<file path="src/rtl/uart_axil_fifo_if.sv">
// AXI4-Lite bus bundle split into read and write channel views.
interface axil_interface_if #(
    parameter int ADDR_W = 32,
    parameter int DATA_W = 64
);
    logic [ADDR_W-1:0]   araddr;
    logic                arvalid;
    logic                arready;
    logic [DATA_W-1:0]   rdata;
    logic [1:0]          rresp;
    logic                rvalid;
    logic                rready;
    logic [ADDR_W-1:0]   awaddr;
    logic                awvalid;
    logic                awready;
    logic [DATA_W-1:0]   wdata;
    logic [DATA_W/8-1:0] wstrb;
    logic                wvalid;
    logic                wready;
    logic [1:0]          bresp;
    logic                bvalid;
    logic                bready;

    modport rd_slv (input araddr, arvalid, rready, output arready, rdata, rresp, rvalid);
    modport wr_slv (input awaddr, awvalid, wdata, wstrb, wvalid, bready,
                    output awready, wready, bresp, bvalid);
    modport rd_mst (output araddr, arvalid, rready, input arready, rdata, rresp, rvalid);
    modport wr_mst (output awaddr, awvalid, wdata, wstrb, wvalid, bready,
                    input awready, wready, bresp, bvalid);
endinterface

</file>
<file path="src/rtl/uart_axil_fifo.sv">
// UART peripheral on AXI4-Lite with RX/TX byte FIFOs, run-time baud divisor,
// optional parity and sticky error flags. Define UART_IRQ_EN to add the irq
// output and the IRQ_EN register at 0x28.
module uart_axil_fifo #(
    parameter int CLKS_PER_BIT_DEFAULT = 72,
    parameter int RX_FIFO_DEPTH        = 16,
    parameter int TX_FIFO_DEPTH        = 16,
    parameter int DATA_BITS            = 8,
    parameter int STOP_BITS            = 1
) (
    input  logic             clk,
    input  logic             rst,
    input  logic             rx,
`ifdef UART_IRQ_EN
    output logic             irq,
`endif
    output logic             tx,
    axil_interface_if.rd_slv read_access,
    axil_interface_if.wr_slv write_access
);
    localparam int          RAW       = $clog2(RX_FIFO_DEPTH);
    localparam int          TAW       = $clog2(TX_FIFO_DEPTH);
    localparam logic [7:0]  DMASK     = 8'(9'h1FF >> (9 - DATA_BITS));
    localparam logic [2:0]  LAST_BIT  = 3'(DATA_BITS - 1);
    localparam logic        STOP_LAST = 1'(STOP_BITS - 1);
    localparam logic [15:0] DIV_RST   = 16'(CLKS_PER_BIT_DEFAULT);
    localparam logic [RAW:0] RX_FULL  = (RAW+1)'(RX_FIFO_DEPTH);
    localparam logic [TAW:0] TX_FULL  = (TAW+1)'(TX_FIFO_DEPTH);

    typedef enum logic [2:0] {S_IDLE, S_START, S_DATA, S_PARITY, S_STOP, S_WAIT} uart_state_t;

    logic [15:0] ctrl_div;
    logic        ctrl_par_en, ctrl_par_odd, ctrl_rx_en, ctrl_tx_en;
    logic [3:0]  err, err_set, err_clr;
    logic        rvalid, bvalid, ar_hs, aw_hs;
    logic [63:0] rdata, rd_word;
    logic [2:0]  ar_sel, aw_sel;

    logic [8:0]  rx_mem [RX_FIFO_DEPTH];
    logic [7:0]  tx_mem [TX_FIFO_DEPTH];
    logic [RAW:0] rx_wr, rx_rd, rx_cnt;
    logic [TAW:0] tx_wr, tx_rd, tx_cnt;
    logic        rx_empty, rx_full, tx_empty, tx_full;
    logic        rx_push, rx_pop, tx_push, tx_pop, tx_wr_req;

    uart_state_t rx_state, rx_state_n, tx_state, tx_state_n;
    logic        rx_meta, rx_sync, rx_done, rx_frame_ev, rx_tick, tx_tick, tx_level;
    logic [15:0] rx_baud, rx_div, rx_target, tx_baud, tx_div;
    logic [2:0]  rx_bit, tx_bit;
    logic [7:0]  rx_data, tx_shift;
    logic        rx_perr, rx_fpar_en, rx_fpar_odd, tx_fpar_en, tx_fpar_odd, tx_stop_idx;

    logic        unused_bits;
    assign unused_bits = ^{read_access.araddr[31:6], read_access.araddr[2:0],
                           write_access.awaddr[31:6], write_access.awaddr[2:0],
                           write_access.wdata[63:20], write_access.wstrb};

    // Bus handshakes and address decode
    assign ar_sel                = read_access.araddr[5:3];
    assign aw_sel                = write_access.awaddr[5:3];
    assign read_access.arready   = !rvalid || read_access.rready;
    assign ar_hs                 = read_access.arvalid && (!rvalid || read_access.rready);
    assign aw_hs                 = write_access.awvalid && write_access.wvalid && (!bvalid || write_access.bready);
    assign read_access.rvalid    = rvalid;
    assign read_access.rdata     = rdata;
    assign read_access.rresp     = 2'b00;
    assign write_access.awready  = aw_hs;
    assign write_access.wready   = aw_hs;
    assign write_access.bvalid   = bvalid;
    assign write_access.bresp    = 2'b00;

    // FIFO occupancy; a pop in the same cycle frees the slot for a push
    assign rx_cnt    = rx_wr - rx_rd;
    assign tx_cnt    = tx_wr - tx_rd;
    assign rx_empty  = (rx_cnt == '0);
    assign tx_empty  = (tx_cnt == '0);
    assign rx_full   = (rx_cnt == RX_FULL);
    assign tx_full   = (tx_cnt == TX_FULL);
    assign rx_pop    = ar_hs && (ar_sel == 3'd0) && !rx_empty;
    assign rx_push   = rx_done && (!rx_full || rx_pop);
    assign tx_wr_req = aw_hs && (aw_sel == 3'd2);
    assign tx_push   = tx_wr_req && (!tx_full || tx_pop);
    assign err_set   = {tx_wr_req && tx_full && !tx_pop, rx_done && rx_perr,
                        rx_frame_ev, rx_done && rx_full && !rx_pop};
    assign err_clr   = (aw_hs && aw_sel == 3'd4) ? write_access.wdata[3:0] : 4'd0;

`ifdef UART_IRQ_EN
    logic [2:0] irq_en;
    // IRQ enable register and registered interrupt line
    always_ff @(posedge clk) begin
        if (rst) begin
            irq_en <= 3'd0;
            irq    <= 1'b0;
        end else begin
            if (aw_hs && aw_sel == 3'd5) irq_en <= write_access.wdata[2:0];
            irq <= |(irq_en & {|err, tx_empty, !rx_empty});
        end
    end
`endif

    // Read data mux; RX_DATA returns zero when the FIFO is empty
    always_comb begin
        rd_word = '0;
        case (ar_sel)
            3'd0: if (!rx_empty) rd_word = {54'd0, rx_mem[rx_rd[RAW-1:0]][8], 1'b1, rx_mem[rx_rd[RAW-1:0]][7:0]};
            3'd1: rd_word = {29'd0, tx_state != S_IDLE, tx_full, rx_empty, 16'(tx_cnt), 16'(rx_cnt)};
            3'd3: rd_word = {44'd0, ctrl_tx_en, ctrl_rx_en, ctrl_par_odd, ctrl_par_en, ctrl_div};
            3'd4: rd_word = {60'd0, err};
`ifdef UART_IRQ_EN
            3'd5: rd_word = {61'd0, irq_en};
`endif
            default: rd_word = '0;
        endcase
    end

    // Bus responses, CTRL register and sticky ERR flags
    always_ff @(posedge clk) begin
        if (rst) begin
            rvalid       <= 1'b0;
            rdata        <= '0;
            bvalid       <= 1'b0;
            ctrl_div     <= DIV_RST;
            ctrl_par_en  <= 1'b0;
            ctrl_par_odd <= 1'b0;
            ctrl_rx_en   <= 1'b1;
            ctrl_tx_en   <= 1'b1;
            err          <= 4'd0;
        end else begin
            if (ar_hs) begin
                rvalid <= 1'b1;
                rdata  <= rd_word;
            end else if (read_access.rready) begin
                rvalid <= 1'b0;
            end
            if (aw_hs) bvalid <= 1'b1;
            else if (write_access.bready) bvalid <= 1'b0;
            if (aw_hs && aw_sel == 3'd3) begin
                ctrl_div     <= (write_access.wdata[15:0] < 16'd4) ? 16'd4 : write_access.wdata[15:0];
                ctrl_par_en  <= write_access.wdata[16];
                ctrl_par_odd <= write_access.wdata[17];
                ctrl_rx_en   <= write_access.wdata[18];
                ctrl_tx_en   <= write_access.wdata[19];
            end
            err <= (err & ~err_clr) | err_set;
        end
    end

    // FIFO pointers
    always_ff @(posedge clk) begin
        if (rst) begin
            rx_wr <= '0;
            rx_rd <= '0;
            tx_wr <= '0;
            tx_rd <= '0;
        end else begin
            if (rx_push) rx_wr <= rx_wr + {{RAW{1'b0}}, 1'b1};
            if (rx_pop)  rx_rd <= rx_rd + {{RAW{1'b0}}, 1'b1};
            if (tx_push) tx_wr <= tx_wr + {{TAW{1'b0}}, 1'b1};
            if (tx_pop)  tx_rd <= tx_rd + {{TAW{1'b0}}, 1'b1};
        end
    end

    // FIFO storage; RX entries carry the parity-error flag above the byte
    always_ff @(posedge clk) begin
        if (rx_push) rx_mem[rx_wr[RAW-1:0]] <= {rx_perr, rx_data};
        if (tx_push) tx_mem[tx_wr[TAW-1:0]] <= write_access.wdata[7:0];
    end

    // Two-flop synchroniser for the asynchronous rx line
    always_ff @(posedge clk) begin
        if (rst) begin
            rx_meta <= 1'b1;
            rx_sync <= 1'b1;
        end else begin
            rx_meta <= rx;
            rx_sync <= rx_meta;
        end
    end

    // State registers and registered serial output
    always_ff @(posedge clk) begin
        if (rst) begin
            rx_state <= S_IDLE;
            tx_state <= S_IDLE;
            tx       <= 1'b1;
        end else begin
            rx_state <= rx_state_n;
            tx_state <= tx_state_n;
            tx       <= tx_level;
        end
    end

    // RX next state; the start bit is re-checked half a bit in, the rest mid-bit
    assign rx_target = (rx_state == S_START) ? ({1'b0, rx_div[15:1]} - 16'd1) : (rx_div - 16'd1);
    assign rx_tick   = (rx_baud == rx_target);
    always_comb begin
        rx_state_n  = rx_state;
        rx_done     = 1'b0;
        rx_frame_ev = 1'b0;
        case (rx_state)
            S_IDLE:   if (ctrl_rx_en && !rx_sync) rx_state_n = S_START;
            S_START:  if (rx_tick) rx_state_n = rx_sync ? S_IDLE : S_DATA;
            S_DATA:   if (rx_tick && rx_bit == LAST_BIT) rx_state_n = rx_fpar_en ? S_PARITY : S_STOP;
            S_PARITY: if (rx_tick) rx_state_n = S_STOP;
            S_STOP: begin
                if (rx_tick) begin
                    if (rx_sync) begin
                        rx_done    = 1'b1;
                        rx_state_n = S_IDLE;
                    end else begin
                        rx_frame_ev = 1'b1;
                        rx_state_n  = S_WAIT;
                    end
                end
            end
            S_WAIT:   if (rx_sync) rx_state_n = S_IDLE;
            default:  rx_state_n = S_IDLE;
        endcase
    end

    // RX datapath; frame settings are captured while idle
    always_ff @(posedge clk) begin
        if (rx_state == S_IDLE) begin
            rx_baud     <= '0;
            rx_bit      <= '0;
            rx_data     <= '0;
            rx_perr     <= 1'b0;
            rx_div      <= ctrl_div;
            rx_fpar_en  <= ctrl_par_en;
            rx_fpar_odd <= ctrl_par_odd;
        end else begin
            rx_baud <= rx_tick ? '0 : rx_baud + 16'd1;
            if (rx_tick && rx_state == S_DATA) begin
                rx_data[rx_bit] <= rx_sync;
                rx_bit          <= rx_bit + 3'd1;
            end
            if (rx_tick && rx_state == S_PARITY) rx_perr <= (rx_sync != (^rx_data ^ rx_fpar_odd));
        end
    end

    // TX next state and line level; the next byte is popped straight out of STOP
    assign tx_tick = (tx_baud == tx_div - 16'd1);
    always_comb begin
        tx_state_n = tx_state;
        tx_pop     = 1'b0;
        tx_level   = 1'b1;
        case (tx_state)
            S_IDLE: begin
                if (ctrl_tx_en && !tx_empty) begin
                    tx_pop     = 1'b1;
                    tx_state_n = S_START;
                end
            end
            S_START: begin
                tx_level = 1'b0;
                if (tx_tick) tx_state_n = S_DATA;
            end
            S_DATA: begin
                tx_level = tx_shift[tx_bit];
                if (tx_tick && tx_bit == LAST_BIT) tx_state_n = tx_fpar_en ? S_PARITY : S_STOP;
            end
            S_PARITY: begin
                tx_level = ^tx_shift ^ tx_fpar_odd;
                if (tx_tick) tx_state_n = S_STOP;
            end
            S_STOP: begin
                if (tx_tick && tx_stop_idx == STOP_LAST) begin
                    if (ctrl_tx_en && !tx_empty) begin
                        tx_pop     = 1'b1;
                        tx_state_n = S_START;
                    end else begin
                        tx_state_n = S_IDLE;
                    end
                end
            end
            default: tx_state_n = S_IDLE;
        endcase
    end

    // TX datapath; a pop loads the byte and freezes this frame's settings
    always_ff @(posedge clk) begin
        if (tx_pop) begin
            tx_shift    <= tx_mem[tx_rd[TAW-1:0]] & DMASK;
            tx_div      <= ctrl_div;
            tx_fpar_en  <= ctrl_par_en;
            tx_fpar_odd <= ctrl_par_odd;
            tx_baud     <= '0;
            tx_bit      <= '0;
            tx_stop_idx <= 1'b0;
        end else begin
            tx_baud <= tx_tick ? '0 : tx_baud + 16'd1;
            if (tx_tick && tx_state == S_DATA) tx_bit <= tx_bit + 3'd1;
            if (tx_tick && tx_state == S_STOP) tx_stop_idx <= tx_stop_idx + 1'b1;
        end
    end
endmodule

</file>
<file path="src/flat_wrapper.sv">
// flat-port wrapper written by rule: the top's interface ports become plain ports
module uart_axil_fifo_flat 
#(
    parameter int CLKS_PER_BIT_DEFAULT = 72,
    parameter int RX_FIFO_DEPTH        = 16,
    parameter int TX_FIFO_DEPTH        = 16,
    parameter int DATA_BITS            = 8,
    parameter int STOP_BITS            = 1
)
  (clk, rst, rx, tx, read_access_araddr, read_access_arvalid, read_access_rready, read_access_arready, read_access_rdata, read_access_rresp, read_access_rvalid, write_access_awaddr, write_access_awvalid, write_access_wdata, write_access_wstrb, write_access_wvalid, write_access_bready, write_access_awready, write_access_wready, write_access_bresp, write_access_bvalid);
  axil_interface_if read_access_i ();
  axil_interface_if write_access_i ();
  input  logic clk;
  input  logic rst;
  input  logic rx;
  output logic tx;
  input wire logic [$bits(read_access_i.araddr)-1:0] read_access_araddr;
  input wire logic [$bits(read_access_i.arvalid)-1:0] read_access_arvalid;
  input wire logic [$bits(read_access_i.rready)-1:0] read_access_rready;
  output wire logic [$bits(read_access_i.arready)-1:0] read_access_arready;
  output wire logic [$bits(read_access_i.rdata)-1:0] read_access_rdata;
  output wire logic [$bits(read_access_i.rresp)-1:0] read_access_rresp;
  output wire logic [$bits(read_access_i.rvalid)-1:0] read_access_rvalid;
  input wire logic [$bits(write_access_i.awaddr)-1:0] write_access_awaddr;
  input wire logic [$bits(write_access_i.awvalid)-1:0] write_access_awvalid;
  input wire logic [$bits(write_access_i.wdata)-1:0] write_access_wdata;
  input wire logic [$bits(write_access_i.wstrb)-1:0] write_access_wstrb;
  input wire logic [$bits(write_access_i.wvalid)-1:0] write_access_wvalid;
  input wire logic [$bits(write_access_i.bready)-1:0] write_access_bready;
  output wire logic [$bits(write_access_i.awready)-1:0] write_access_awready;
  output wire logic [$bits(write_access_i.wready)-1:0] write_access_wready;
  output wire logic [$bits(write_access_i.bresp)-1:0] write_access_bresp;
  output wire logic [$bits(write_access_i.bvalid)-1:0] write_access_bvalid;
  assign read_access_i.araddr = read_access_araddr;
  assign read_access_i.arvalid = read_access_arvalid;
  assign read_access_i.rready = read_access_rready;
  assign read_access_arready = read_access_i.arready;
  assign read_access_rdata = read_access_i.rdata;
  assign read_access_rresp = read_access_i.rresp;
  assign read_access_rvalid = read_access_i.rvalid;
  assign write_access_i.awaddr = write_access_awaddr;
  assign write_access_i.awvalid = write_access_awvalid;
  assign write_access_i.wdata = write_access_wdata;
  assign write_access_i.wstrb = write_access_wstrb;
  assign write_access_i.wvalid = write_access_wvalid;
  assign write_access_i.bready = write_access_bready;
  assign write_access_awready = write_access_i.awready;
  assign write_access_wready = write_access_i.wready;
  assign write_access_bresp = write_access_i.bresp;
  assign write_access_bvalid = write_access_i.bvalid;
  uart_axil_fifo #(.CLKS_PER_BIT_DEFAULT(CLKS_PER_BIT_DEFAULT), .RX_FIFO_DEPTH(RX_FIFO_DEPTH), .TX_FIFO_DEPTH(TX_FIFO_DEPTH), .DATA_BITS(DATA_BITS), .STOP_BITS(STOP_BITS)) u_core (.clk(clk), .rst(rst), .rx(rx), .tx(tx), .read_access(read_access_i), .write_access(write_access_i));
endmodule
</file>
<file path="config.mk">
export PLATFORM = ihp-sg13g2
export DESIGN_NAME = uart_axil_fifo_flat
export DESIGN_NICKNAME = d
export VERILOG_FILES = /design/src/rtl/uart_axil_fifo_if.sv /design/src/rtl/uart_axil_fifo.sv /design/src/flat_wrapper.sv
export SDC_FILE = /design/constraint.sdc
export NUM_CORES = 1
export LEC_CHECK = 0
export BUFFER_PORTS_ARGS = -buffer_cell sg13g2_buf_2
export CAP_MARGIN = 20
export CORE_UTILIZATION = 55
export DETAILED_ROUTE_END_ITERATION = 7
export PLACE_DENSITY = 0.86
export SLEW_MARGIN = 0
export SYNTH_ARGS = -nofsm -noshare
export SYNTH_HDL_FRONTEND = slang
export SYNTH_SLANG_ARGS = --single-unit
</file>
<file path="constraint.sdc">
create_clock -name clk -period 2.2 [get_ports clk]
set_input_delay 0.22 -clock clk [delete_from_list [all_inputs] [get_ports clk]]
set_output_delay 0.22 -clock clk [all_outputs]
set_load 0.02 [all_outputs]
</file>
==> impl_metrics.yaml, run 1 <==
drt:
  drc: 0
  wl_metal2_mm: 45.9
  wl_mm: 84.3
  routedWlPerCell_um: 31.1
  dr.pass1.iters: 5
  vias_per_cell: 6.39
  metal3_wirelength_mm: 33.4
  drtIter0Drc: 1186
  vias: 17300
  route.metal4.wl_mm: 4.97
  antenna_left: 0
cts:
  cts_buffers: 65
  cts_buffer_depth: 3
  path_clk_slew_ps: 30
  cts_root_buf: "buf_16"
  cts_tree: "done"
  hold_buffers: 0
  cts.sinks: 447
  htree_num_levels: 3
  insertion_delay_ps: 280
finish:
  num_antenna_cells: 0
  syn_to_final_growth_pct: 16.7
  nets: 2857
  final_cell_area_um2: 50300
  drive_above_1_share: 0.0973
logic_synthesis:
  yosys.area.top_type_share: 0.508
  avgSynthCellArea_um2: 20.5
  synth_top_area_cell: "dfrbpq_1"
  syn-cell-area_um2: 43100
  synth_warnings: 1
  ys_seq_area_frac: 0.508
  syn_inst: 2107
  synth_cell_types: 40
  synth_seq_cells: 447
  synthTopCellsByArea: "dfrbpq_1 51%, mux2_1 14%, mux4_1 7.7%, buf_1 3.2%, nand2_1 2.2%"
  yosys_most_used_dff: "dfrbpq_1"
  synth_commonest_cells: "447 x dfrbpq_1, 327 x mux2_1, 192 x buf_1"
  synth.most_common_cell: "dfrbpq_1"
global_route:
  grt.overflow.total: 0
  grt_max_degree: 9
  gr-usage-all-layers: 0.108
  grtUsagemetal3: 0.153
  grt_pass1_wl_mm: 128
  antenna_found_initial: 0
  grt_pass1_vias: 17400
  metal2_usage: 0.281
  busiest_layer: "Metal2"
  use_metal4: 0.0127
sta:
  worst_pin_slew_ps: 439
  drv_fanout: 0
  fmax_ghz: 0.436
  period_needed_ps: 2290
  worst_clock_skew_ps: 6.39
  period_share: 1.04
  worst_slack_ps: -91.0
  hold_violations: 0
  drv_slew: 0
  rsz0062_at_grt: "true"
  finalSetupViolations: 97
  slew_headroom: 0.825
worst_setup_path:
  path_max_fanout: 8
  reg2reg_from: "u_core.rx_state[1]"
  rrSetupSlack_ps: -90
  required_ps: 2360
  cpPeakStageDelay_ps: 240
  crit_buf_inv: 7
  worstSetupEndpointType: "register"
  path_class: "reg -> reg"
  path_common_cell: "buf_2"
  cp_cell_sequence: "inv_2 -> buf_2 -> buf_2 -> a221oi_1 -> nand2b_1 -> o21ai_1 -> a221oi_1 -> and4_1 -> and4_1 -> buf_8 -> buf_1 -> nand4_1 -> buf_2 -> buf_8 -> mux2_1"
  cp_data_arrival_time_ps: 2450
  critPathLaunchType: "register"
  reg2reg_to: "u_core.rx_mem[10][2]"
  worst_path_max_delay_cell: "dfrbpq_1"
  r2r_cells: 15
  critPathTopFamily: "buffers and inverters"
floorplan:
  io_pins: 218
  tap_cells: 0
  row_count: 73
  fp.dieW_um: 315
  start_util: 0.560
  die_area_um2: 99200
  die_h_um: 315
  core_area_um2: 77100
power_and_ir_drop:
  p_leak_nw: 2040
  finalPower_mw: 20.9
  ir_drop_uv: 6750
  p_per_area_nw_per_um2: 416
hold_path:
  hold_end: "u_core.rx_meta"
  hold_depth: 2
  hold_class: "in -> reg"
  worstHoldStart: "rx"
outcome:
  status: "complete, but fails checks"
  violations: "setup timing"
job:
  max_cap_viol_count: 0
placed_design:
  hpwl_mm: 62.0
  gp_congestion: 0.478
  portBuffers: 63
  place_area_um2: 46800
flip-flops by register name (all words and copies together), names as in the netlist, 3 cells and up, named ones only:
register	cells
u_core.ctrl_div	16
u_core.err	4
u_core.read_access.rdata	24
u_core.rx_baud	16
u_core.rx_bit	3
u_core.rx_data	8
u_core.rx_div	16
u_core.rx_mem	144
u_core.rx_rd	5
u_core.rx_state	3
u_core.rx_wr	5
u_core.tx_baud	16
u_core.tx_bit	3
u_core.tx_div	16
u_core.tx_mem	128
u_core.tx_rd	5
u_core.tx_shift	8
u_core.tx_state	3
u_core.tx_wr	5
cell type report:
class	count	area (µm²)
clock buffer	65	2950
timing repair buffer	346	3350
inverter	53	298
sequential	447	21900
fill	3289	26700
multi-input combinational	1309	18300
tie	491	3560
clock inverter	1	5.44
through the flow:
| stage | instances | utilization | setup slack, ps | TNS, ps | hold slack [ps] |
|---|---|---|---|---|---|
| final | 2712 | 0.653 | -91.0 | -2440 | 109 |
| after global routing | 2712 | 0.653 | -228 | -25080 | 89.4 |
| after CTS | 2683 | 0.647 | -38.3 | -227 | 75.2 |
| after detailed placement | 2608 | 0.607 | -90.3 | -4250 | 299 |
| after global placement | 2608 | 0.607 | -52.3 | -729 | 295 |
| after floorplan | 2596 | - | 190 | 0 | 266 |
routing by layer:
layer   part of all wire  vias up
Metal5           0.00053        -
Metal2              0.54     8108
Metal4             0.059        9
Metal1                 -     8510
Metal3              0.40      703
repair_timing:
item / in CTS / in global routing
gates resized for setup: 17 / 43
pin swaps: 15 / 25
gates cloned: 0 / 0
endpoints found under the setup margin: 229 / 347
setup buffers: 10 / 29
cell families (layout without fill, tap and decap cells):
group | after synthesis | count (layout) | share of synthesized area
XOR/XNOR | 100 | 100 | 0.0337
flip-flops | 447 | 447 | 0.508
buffers and inverters | 349 | 465 | 0.0711
AO/OA/AOI/OAI | 200 | 200 | 0.0475
multiplexers | 414 | 414 | 0.214
AND/OR/NAND/NOR | 595 | 595 | 0.125
other | 2 | 491 | 0.000337
worst register-to-register path: stages (launching register included):
cell and delay [ps]:
dfrbpq_1 240, inv_2 100, buf_2 130, buf_2 130, a221oi_1 160, nand2b_1 100
o21ai_1 80, a221oi_1 140, and4_1 210, and4_1 220, buf_8 110, buf_1 70
nand4_1 110, buf_2 140, buf_8 90, mux2_1 140
cells in the final DEF (no fill, tap or decap), types with 31 or more instances in the layout:
cell | Yosys | routed
dfrbpq_1 | 447 | 442
xnor2_1 | 63 | 63
a21oi_1 | 61 | 60
mux4_1 | 87 | 87
nand2b_1 | 33 | 32
tiehi | 1 | 447
nand2_1 | 128 | 126
buf_16 | 1 | 65
tielo | 1 | 44
nor2_1 | 124 | 124
a22oi_1 | 34 | 34
nor4_1 | 34 | 31
buf_1 | 192 | 191
xor2_1 | 37 | 37
nor2b_1 | 39 | 38
o21ai_1 | 70 | 70
buf_2 | 46 | 99
mux2_1 | 327 | 327
nand3_1 | 41 | 41
nand4_1 | 42 | 42
inv_1 | 52 | 51
power by group:
group	internal (mW)	total, mW	switching, mW
registers	11.3	11.5	0.146
clock network	4.29	6.61	2.32
logic	1.40	2.85	1.45
worst max path at each step:
stage | start | endpoint | slack [ps] | depth (start not counted)
floorplan | u_core.rx_div[2] | u_core.rx_wr[4] | 190 | 14
global placement | u_core.rx_state[0] | u_core.rx_mem[2][2] | -50 | 13
detailed placement | u_core.rx_div[0] | u_core.rx_mem[4][3] | -90 | 13
CTS | u_core.rx_state[0] | u_core.rx_mem[2][6] | -40 | 15
global route | u_core.rx_state[0] | u_core.rx_mem[15][5] | -230 | 14
finish | u_core.rx_state[1] | u_core.rx_mem[10][2] | -90 | 15
Power figures use the tool's default switching activity.
==> run 2, diff against run 1 <==
Settings changed: CELL_PAD_IN_SITES_DETAIL_PLACEMENT set to 1, CELL_PAD_IN_SITES_GLOBAL_PLACEMENT set to 1, CORE_UTILIZATION 55 to 50, GPL_ROUTABILITY_DRIVEN set to 1, PLACE_DENSITY 0.86 to 0.91.
Clock period 2.2 ns to 2.5 ns, I/O delays scaled along.
==> run 2 against run 1 <==
Compared with the run above:
- the run still ends with setup timing unresolved
- clock power shrank 8.5%
- total power shrank 11%
- sequential share of layout area grew 0.88 points
- first-iteration DRC count grew 52%
- core utilization shrank 7.5 points
- global-route usage grew 1.0 points
- critical path depth shrank 3
- fmax shrank 11%
- wire length grew 32%
- sequential power shrank 12%
- register-to-register slack is essentially flat
- combinational power shrank 11%
- critical endpoint is now u_core.rx_mem[12][8]
- largest cell class unchanged
==> impl_metrics.yaml, run 2 (synthesis gave the netlist of run 1 again) <==
floorplan:
  tap_cells: 0
  start_util: 0.505
  io_pins: 218
  core_area_um2: 85400
  die_h_um: 329
  die_area_um2: 108000
  fp.dieW_um: 329
  row_count: 77
global_route:
  gr-usage-all-layers: 0.119
  grt.overflow.total: 0
  grt_pass1_vias: 18100
  grt_pass1_wl_mm: 148
  antenna_found_initial: 0
  grt_max_degree: 9
worst_setup_path:
  worst_path_max_delay_cell: "o21ai_1"
  cp_data_arrival_time_ps: 2750
  critPathLaunchType: "register"
  crit_buf_inv: 4
  cpPeakStageDelay_ps: 280
  worstSetupEndpointType: "register"
  rrSetupSlack_ps: -80
  path_max_fanout: 8
  cp_cell_sequence: "nor2b_2 -> a221oi_1 -> o21ai_1 -> mux2_1 -> a21oi_1 -> nor2_1 -> buf_1 -> buf_2 -> nand4_1 -> buf_2 -> buf_1 -> mux2_1"
  critPathTopFamily: "buffers and inverters"
  required_ps: 2670
  path_class: "reg -> reg"
power_and_ir_drop:
  share_comb_of_total_power: 0.136
  p_sw_mw: 3.79
  finalPower_mw: 18.7
  clock_power_share: 0.323
  p_leak_nw: 2260
  swShare: 0.202
  p_int_mw: 14.9
  p_seq_frac: 0.541
  ir_drop_uv: 5630
  p_per_area_nw_per_um2: 379
cts:
  cts_buffers: 65
  cts_root_buf: "buf_16"
  cts_tree: "done"
  cts.sinks: 447
  htree_num_levels: 3
  cts_buffer_depth: 3
  insertion_delay_ps: 300
  path_clk_slew_ps: 30
sta:
  fmax_ghz: 0.388
  hold_violations: 0
  worst_slack_ps: -80.2
  period_needed_ps: 2580
  fin_tns_setup_ps: -1210
  worst_clock_skew_ps: 15.5
  drv_fanout: 0
  finalSetupViolations: 37
  whs_ps: 152
  drv_slew: 0
  slew_headroom: 0.689
  period_share: 1.03
  worst_pin_slew_ps: 779
finish:
  nets: 2807
  final_cell_mix: "447 x dfrbpq_1, 447 x tiehi, 327 x mux2_1"
  largest_reg_flops: 144
  num_antenna_cells: 0
  fin_util: 0.578
  drive_above_1_share: 0.0759
  fin_cells: 2662
  syn_to_final_growth_pct: 14.4
  fillers: 5159
drt:
  vias: 19000
  route.metal4.wl_mm: 9.77
  wl_metal2_mm: 60.2
  vias_per_cell: 7.14
  dr.pass1.iters: 5
  wl_mm: 111
  metal3_wirelength_mm: 41.0
  antenna_left: 0
  drtIter0Drc: 1798
  drc: 0
  routedWlPerCell_um: 41.7
job:
  max_cap_viol_count: 0
hold_path:
  hold_class: "in -> reg"
placed_design:
  gp_congestion: 0.457
  portBuffers: 63
  hpwl_mm: 69.8
  place_inst: 2567
outcome:
  status: "complete, but fails checks"
  violations: "setup timing"
## run 2: cell count changes in the layout (fill, tap and decap cells not counted), sizes merged
cell and delta:
buf -50
## run 2: final timing paths
check	to	depth (start not counted)	start
max	u_core.rx_mem[12][8]	12	u_core.rx_rd[0]
min	u_core.ctrl_div[14]	3	write_access_wdata[14]
max reg2reg	u_core.rx_mem[12][8]	12	u_core.rx_rd[0]
min reg2reg	u_core.read_access.rdata[0]	2	u_core.read_access.rdata[0]
## run 2: area by class of cell
cell class / count / area, µm² / area share
Inverter: 53 / 294 / 0.00596
Clock inverter: 1 / 5.44 / 0.000110
Clock buffer: 65 / 2950 / 0.0598
Tie cell: 491 / 3560 / 0.0722
Multi-Input combinational cell: 1309 / 18200 / 0.368
Timing Repair Buffer: 296 / 2450 / 0.0496
Sequential cell: 447 / 21900 / 0.444
## run 2: worst min-delay path, cell delays in order
cell and delay, ps:
buf_2 60, nand2_1 30, a21oi_1 50
## run 2: metal layers
layer,vias up,track usage,share of wire
Metal1,8409,-,-
Metal2,9473,0.330,0.54
Metal3,1113,0.158,0.37
Metal4,10,0.00585,0.088
Metal5,-,0,0.0011
## run 2: per-stage QoR
step | setup slack [ps] | instance area (µm²)
after floorplan | 490 | 46700
after global placement | 108 | 46000
after detailed placement | 10.7 | 46000
after CTS | 2.48 | 49000
after global routing | -237 | 49300
final | -80.2 | 49300
## run 2: power groups by stage
stage	logic [mW]	registers, mW	clock network (mW)
5_1_grt	2.70	10.1	6.25
3_3_place_gp	2.22	10.2	0
2_1_floorplan	1.99	10.1	0
3_5_place_dp	2.30	10.2	0
4_1_cts	2.36	10.1	5.91
6_report	2.54	10.1	6.05
## run 2: timing repair
action	CTS	global route
setup buffers	4	25
pin swaps	6	18
endpoints found under the setup margin	37	281
gates cloned	0	0
resized for setup	3	25
hold buffers	0	0
==> run 3, diff against run 2 <==
Settings changed: MAX_ROUTING_LAYER set to Metal4.
==> run 3 against run 2 <==
Compared with the run above:
- fmax grew 1.5%
- sequential share of layout area is essentially flat
- the flow still finishes with violations (setup timing)
- hold slack is essentially flat
- critical path depth is the same
- register-to-register slack gained 40 ps
- core utilization is essentially flat
- first-iteration DRC count shrank 10%
- die area is the same
- global-route usage grew 4.5 points
- clock power shrank 0.8%
- via count shrank 2.2%
- critical path type unchanged
- worst setup slack gained 37 ps
==> impl_metrics.yaml, run 3 (synthesis gave the netlist of run 1 again) <==
floorplan:
  tap_cells: 0
  core_area_um2: 85400
  die_h_um: 329
  fp.dieW_um: 329
  row_count: 77
  start_util: 0.505
  io_pins: 218
  die_area_um2: 108000
drt:
  dr.pass1.iters: 5
  drtIter0Drc: 1610
  routedWlPerCell_um: 40.8
  antenna_left: 0
  wl_mm: 108
  vias_per_cell: 6.98
  drc: 0
  vias: 18600
finish:
  final_cell_mix: "447 x dfrbpq_1, 447 x tiehi, 327 x mux2_1"
  fillers: 5167
  nets: 2806
  largest_reg_flops: 144
  fin_util: 0.578
  fin_cells: 2661
  syn_to_final_growth_pct: 14.4
  drive_above_1_share: 0.0770
  num_antenna_cells: 0
worst_setup_path:
  critPathLaunchType: "register"
  cpPeakStageDelay_ps: 280
  cp_data_arrival_time_ps: 2700
  crit_buf_inv: 4
  path_class: "reg -> reg"
  worst_path_max_delay_cell: "a221oi_1"
  cp_cell_sequence: "nand2b_1 -> a221oi_1 -> nor2_2 -> mux2_1 -> a21oi_1 -> nor2_1 -> buf_1 -> buf_2 -> nand4_1 -> buf_2 -> buf_1 -> mux2_1"
  path_max_fanout: 8
  critPathTopFamily: "simple AND/OR/NAND/NOR gates"
  required_ps: 2660
  worstSetupEndpointType: "register"
placed_design:
  place_ws_ps: 10.7
  place_inst: 2567
  hpwl_mm: 69.8
  portBuffers: 63
  gp_congestion: 0.567
cts:
  path_clk_slew_ps: 30
  insertion_delay_ps: 300
  cts_buffer_depth: 3
  cts.sinks: 447
  cts_buffers: 65
  htree_num_levels: 3
  cts_tree: "done"
  cts_root_buf: "buf_16"
sta:
  fin_tns_setup_ps: -162
  fmax_ghz: 0.393
  period_share: 1.02
  finalSetupViolations: 7
  slew_headroom: 0.705
  period_needed_ps: 2540
  worst_pin_slew_ps: 739
  worst_slack_ps: -43.1
  drv_fanout: 0
  worst_clock_skew_ps: 11.3
  drv_slew: 0
  hold_violations: 0
power_and_ir_drop:
  share_comb_of_total_power: 0.134
  swShare: 0.198
  p_per_area_nw_per_um2: 377
  p_int_mw: 14.9
  p_sw_mw: 3.69
  clock_power_share: 0.323
  ir_drop_uv: 4390
  p_seq_frac: 0.544
  p_leak_nw: 2260
outcome:
  violations: "setup timing"
  status: "complete, but fails checks"
global_route:
  grt_pass1_wl_mm: 149
  antenna_found_initial: 0
  grt_max_degree: 9
  gr-usage-all-layers: 0.164
  grt_pass1_vias: 18200
  grt.overflow.total: 0
job:
  max_cap_viol_count: 0
hold_path:
  hold_class: "in -> reg"
-- run 3: worst paths after layout --
check | cells after the start | from | slack (ps) | endpoint
setup reg to reg | 12 | u_core.rx_rd[1] | -40 | u_core.rx_mem[12][3]
hold / removal | 3 | write_access_wdata[14] | 150 | u_core.ctrl_div[14]
setup / recovery | 12 | u_core.rx_rd[1] | -40 | u_core.rx_mem[12][3]
hold reg to reg | 1 | u_core.rx_meta | 300 | u_core.rx_sync
-- run 3: worst reg2reg max path, delay by kind of cell, from the launching register on --
family          cells  stage delay, ps
buf+inv             4             690
flops               1             260
simple gates        4             720
compound gates      2             380
mux                 2             350
-- run 3: final cells by class --
| class | count | area (µm²) | share of cell area |
|---|---|---|---|
| Clock buffer | 65 | 2950 | 0.0598 |
| Tie cell | 491 | 3560 | 0.0723 |
| Timing Repair Buffer | 295 | 2440 | 0.0495 |
| Inverter | 53 | 292 | 0.00592 |
| Sequential cell | 447 | 21900 | 0.444 |
| Clock inverter | 1 | 5.44 | 0.000110 |
| Multi-Input combinational cell | 1309 | 18200 | 0.368 |
-- run 3: metal layers --
layer   GRT usage  up-vias  wire (µm)
Metal2      0.330     9162      59000
Metal4    0.00577        0       9270
Metal1          -     8393          -
Metal5          -        -          0
Metal3      0.157     1027      40200
-- run 3: through the flow --
stage | hold slack (ps) | instance area [µm²] | total power [mW]
floorplan | 266 | 46700 | 12.1
global placement | 273 | 46000 | 12.4
detailed placement | 276 | 46000 | 12.5
CTS | 108 | 49000 | 18.4
global route | 124 | 49300 | 19.0
finish | 152 | 49300 | 18.6
-- run 3: power groups by stage --
stage,combinational (mW),clock (mW),sequential (mW)
floorplan,1.99,0,10.1
global placement,2.22,0,10.2
detailed placement,2.30,0,10.2
CTS,2.36,5.91,10.1
global route,2.65,6.24,10.1
finish,2.49,6.00,10.1
-- run 3: what timing repair did --
item,CTS,global route
hold buffers,0,0
setup endpoints to repair,37,280
gates resized for setup,3,25
endpoints found under the hold margin,0,0
setup buffers,4,24
pin swaps,6,15
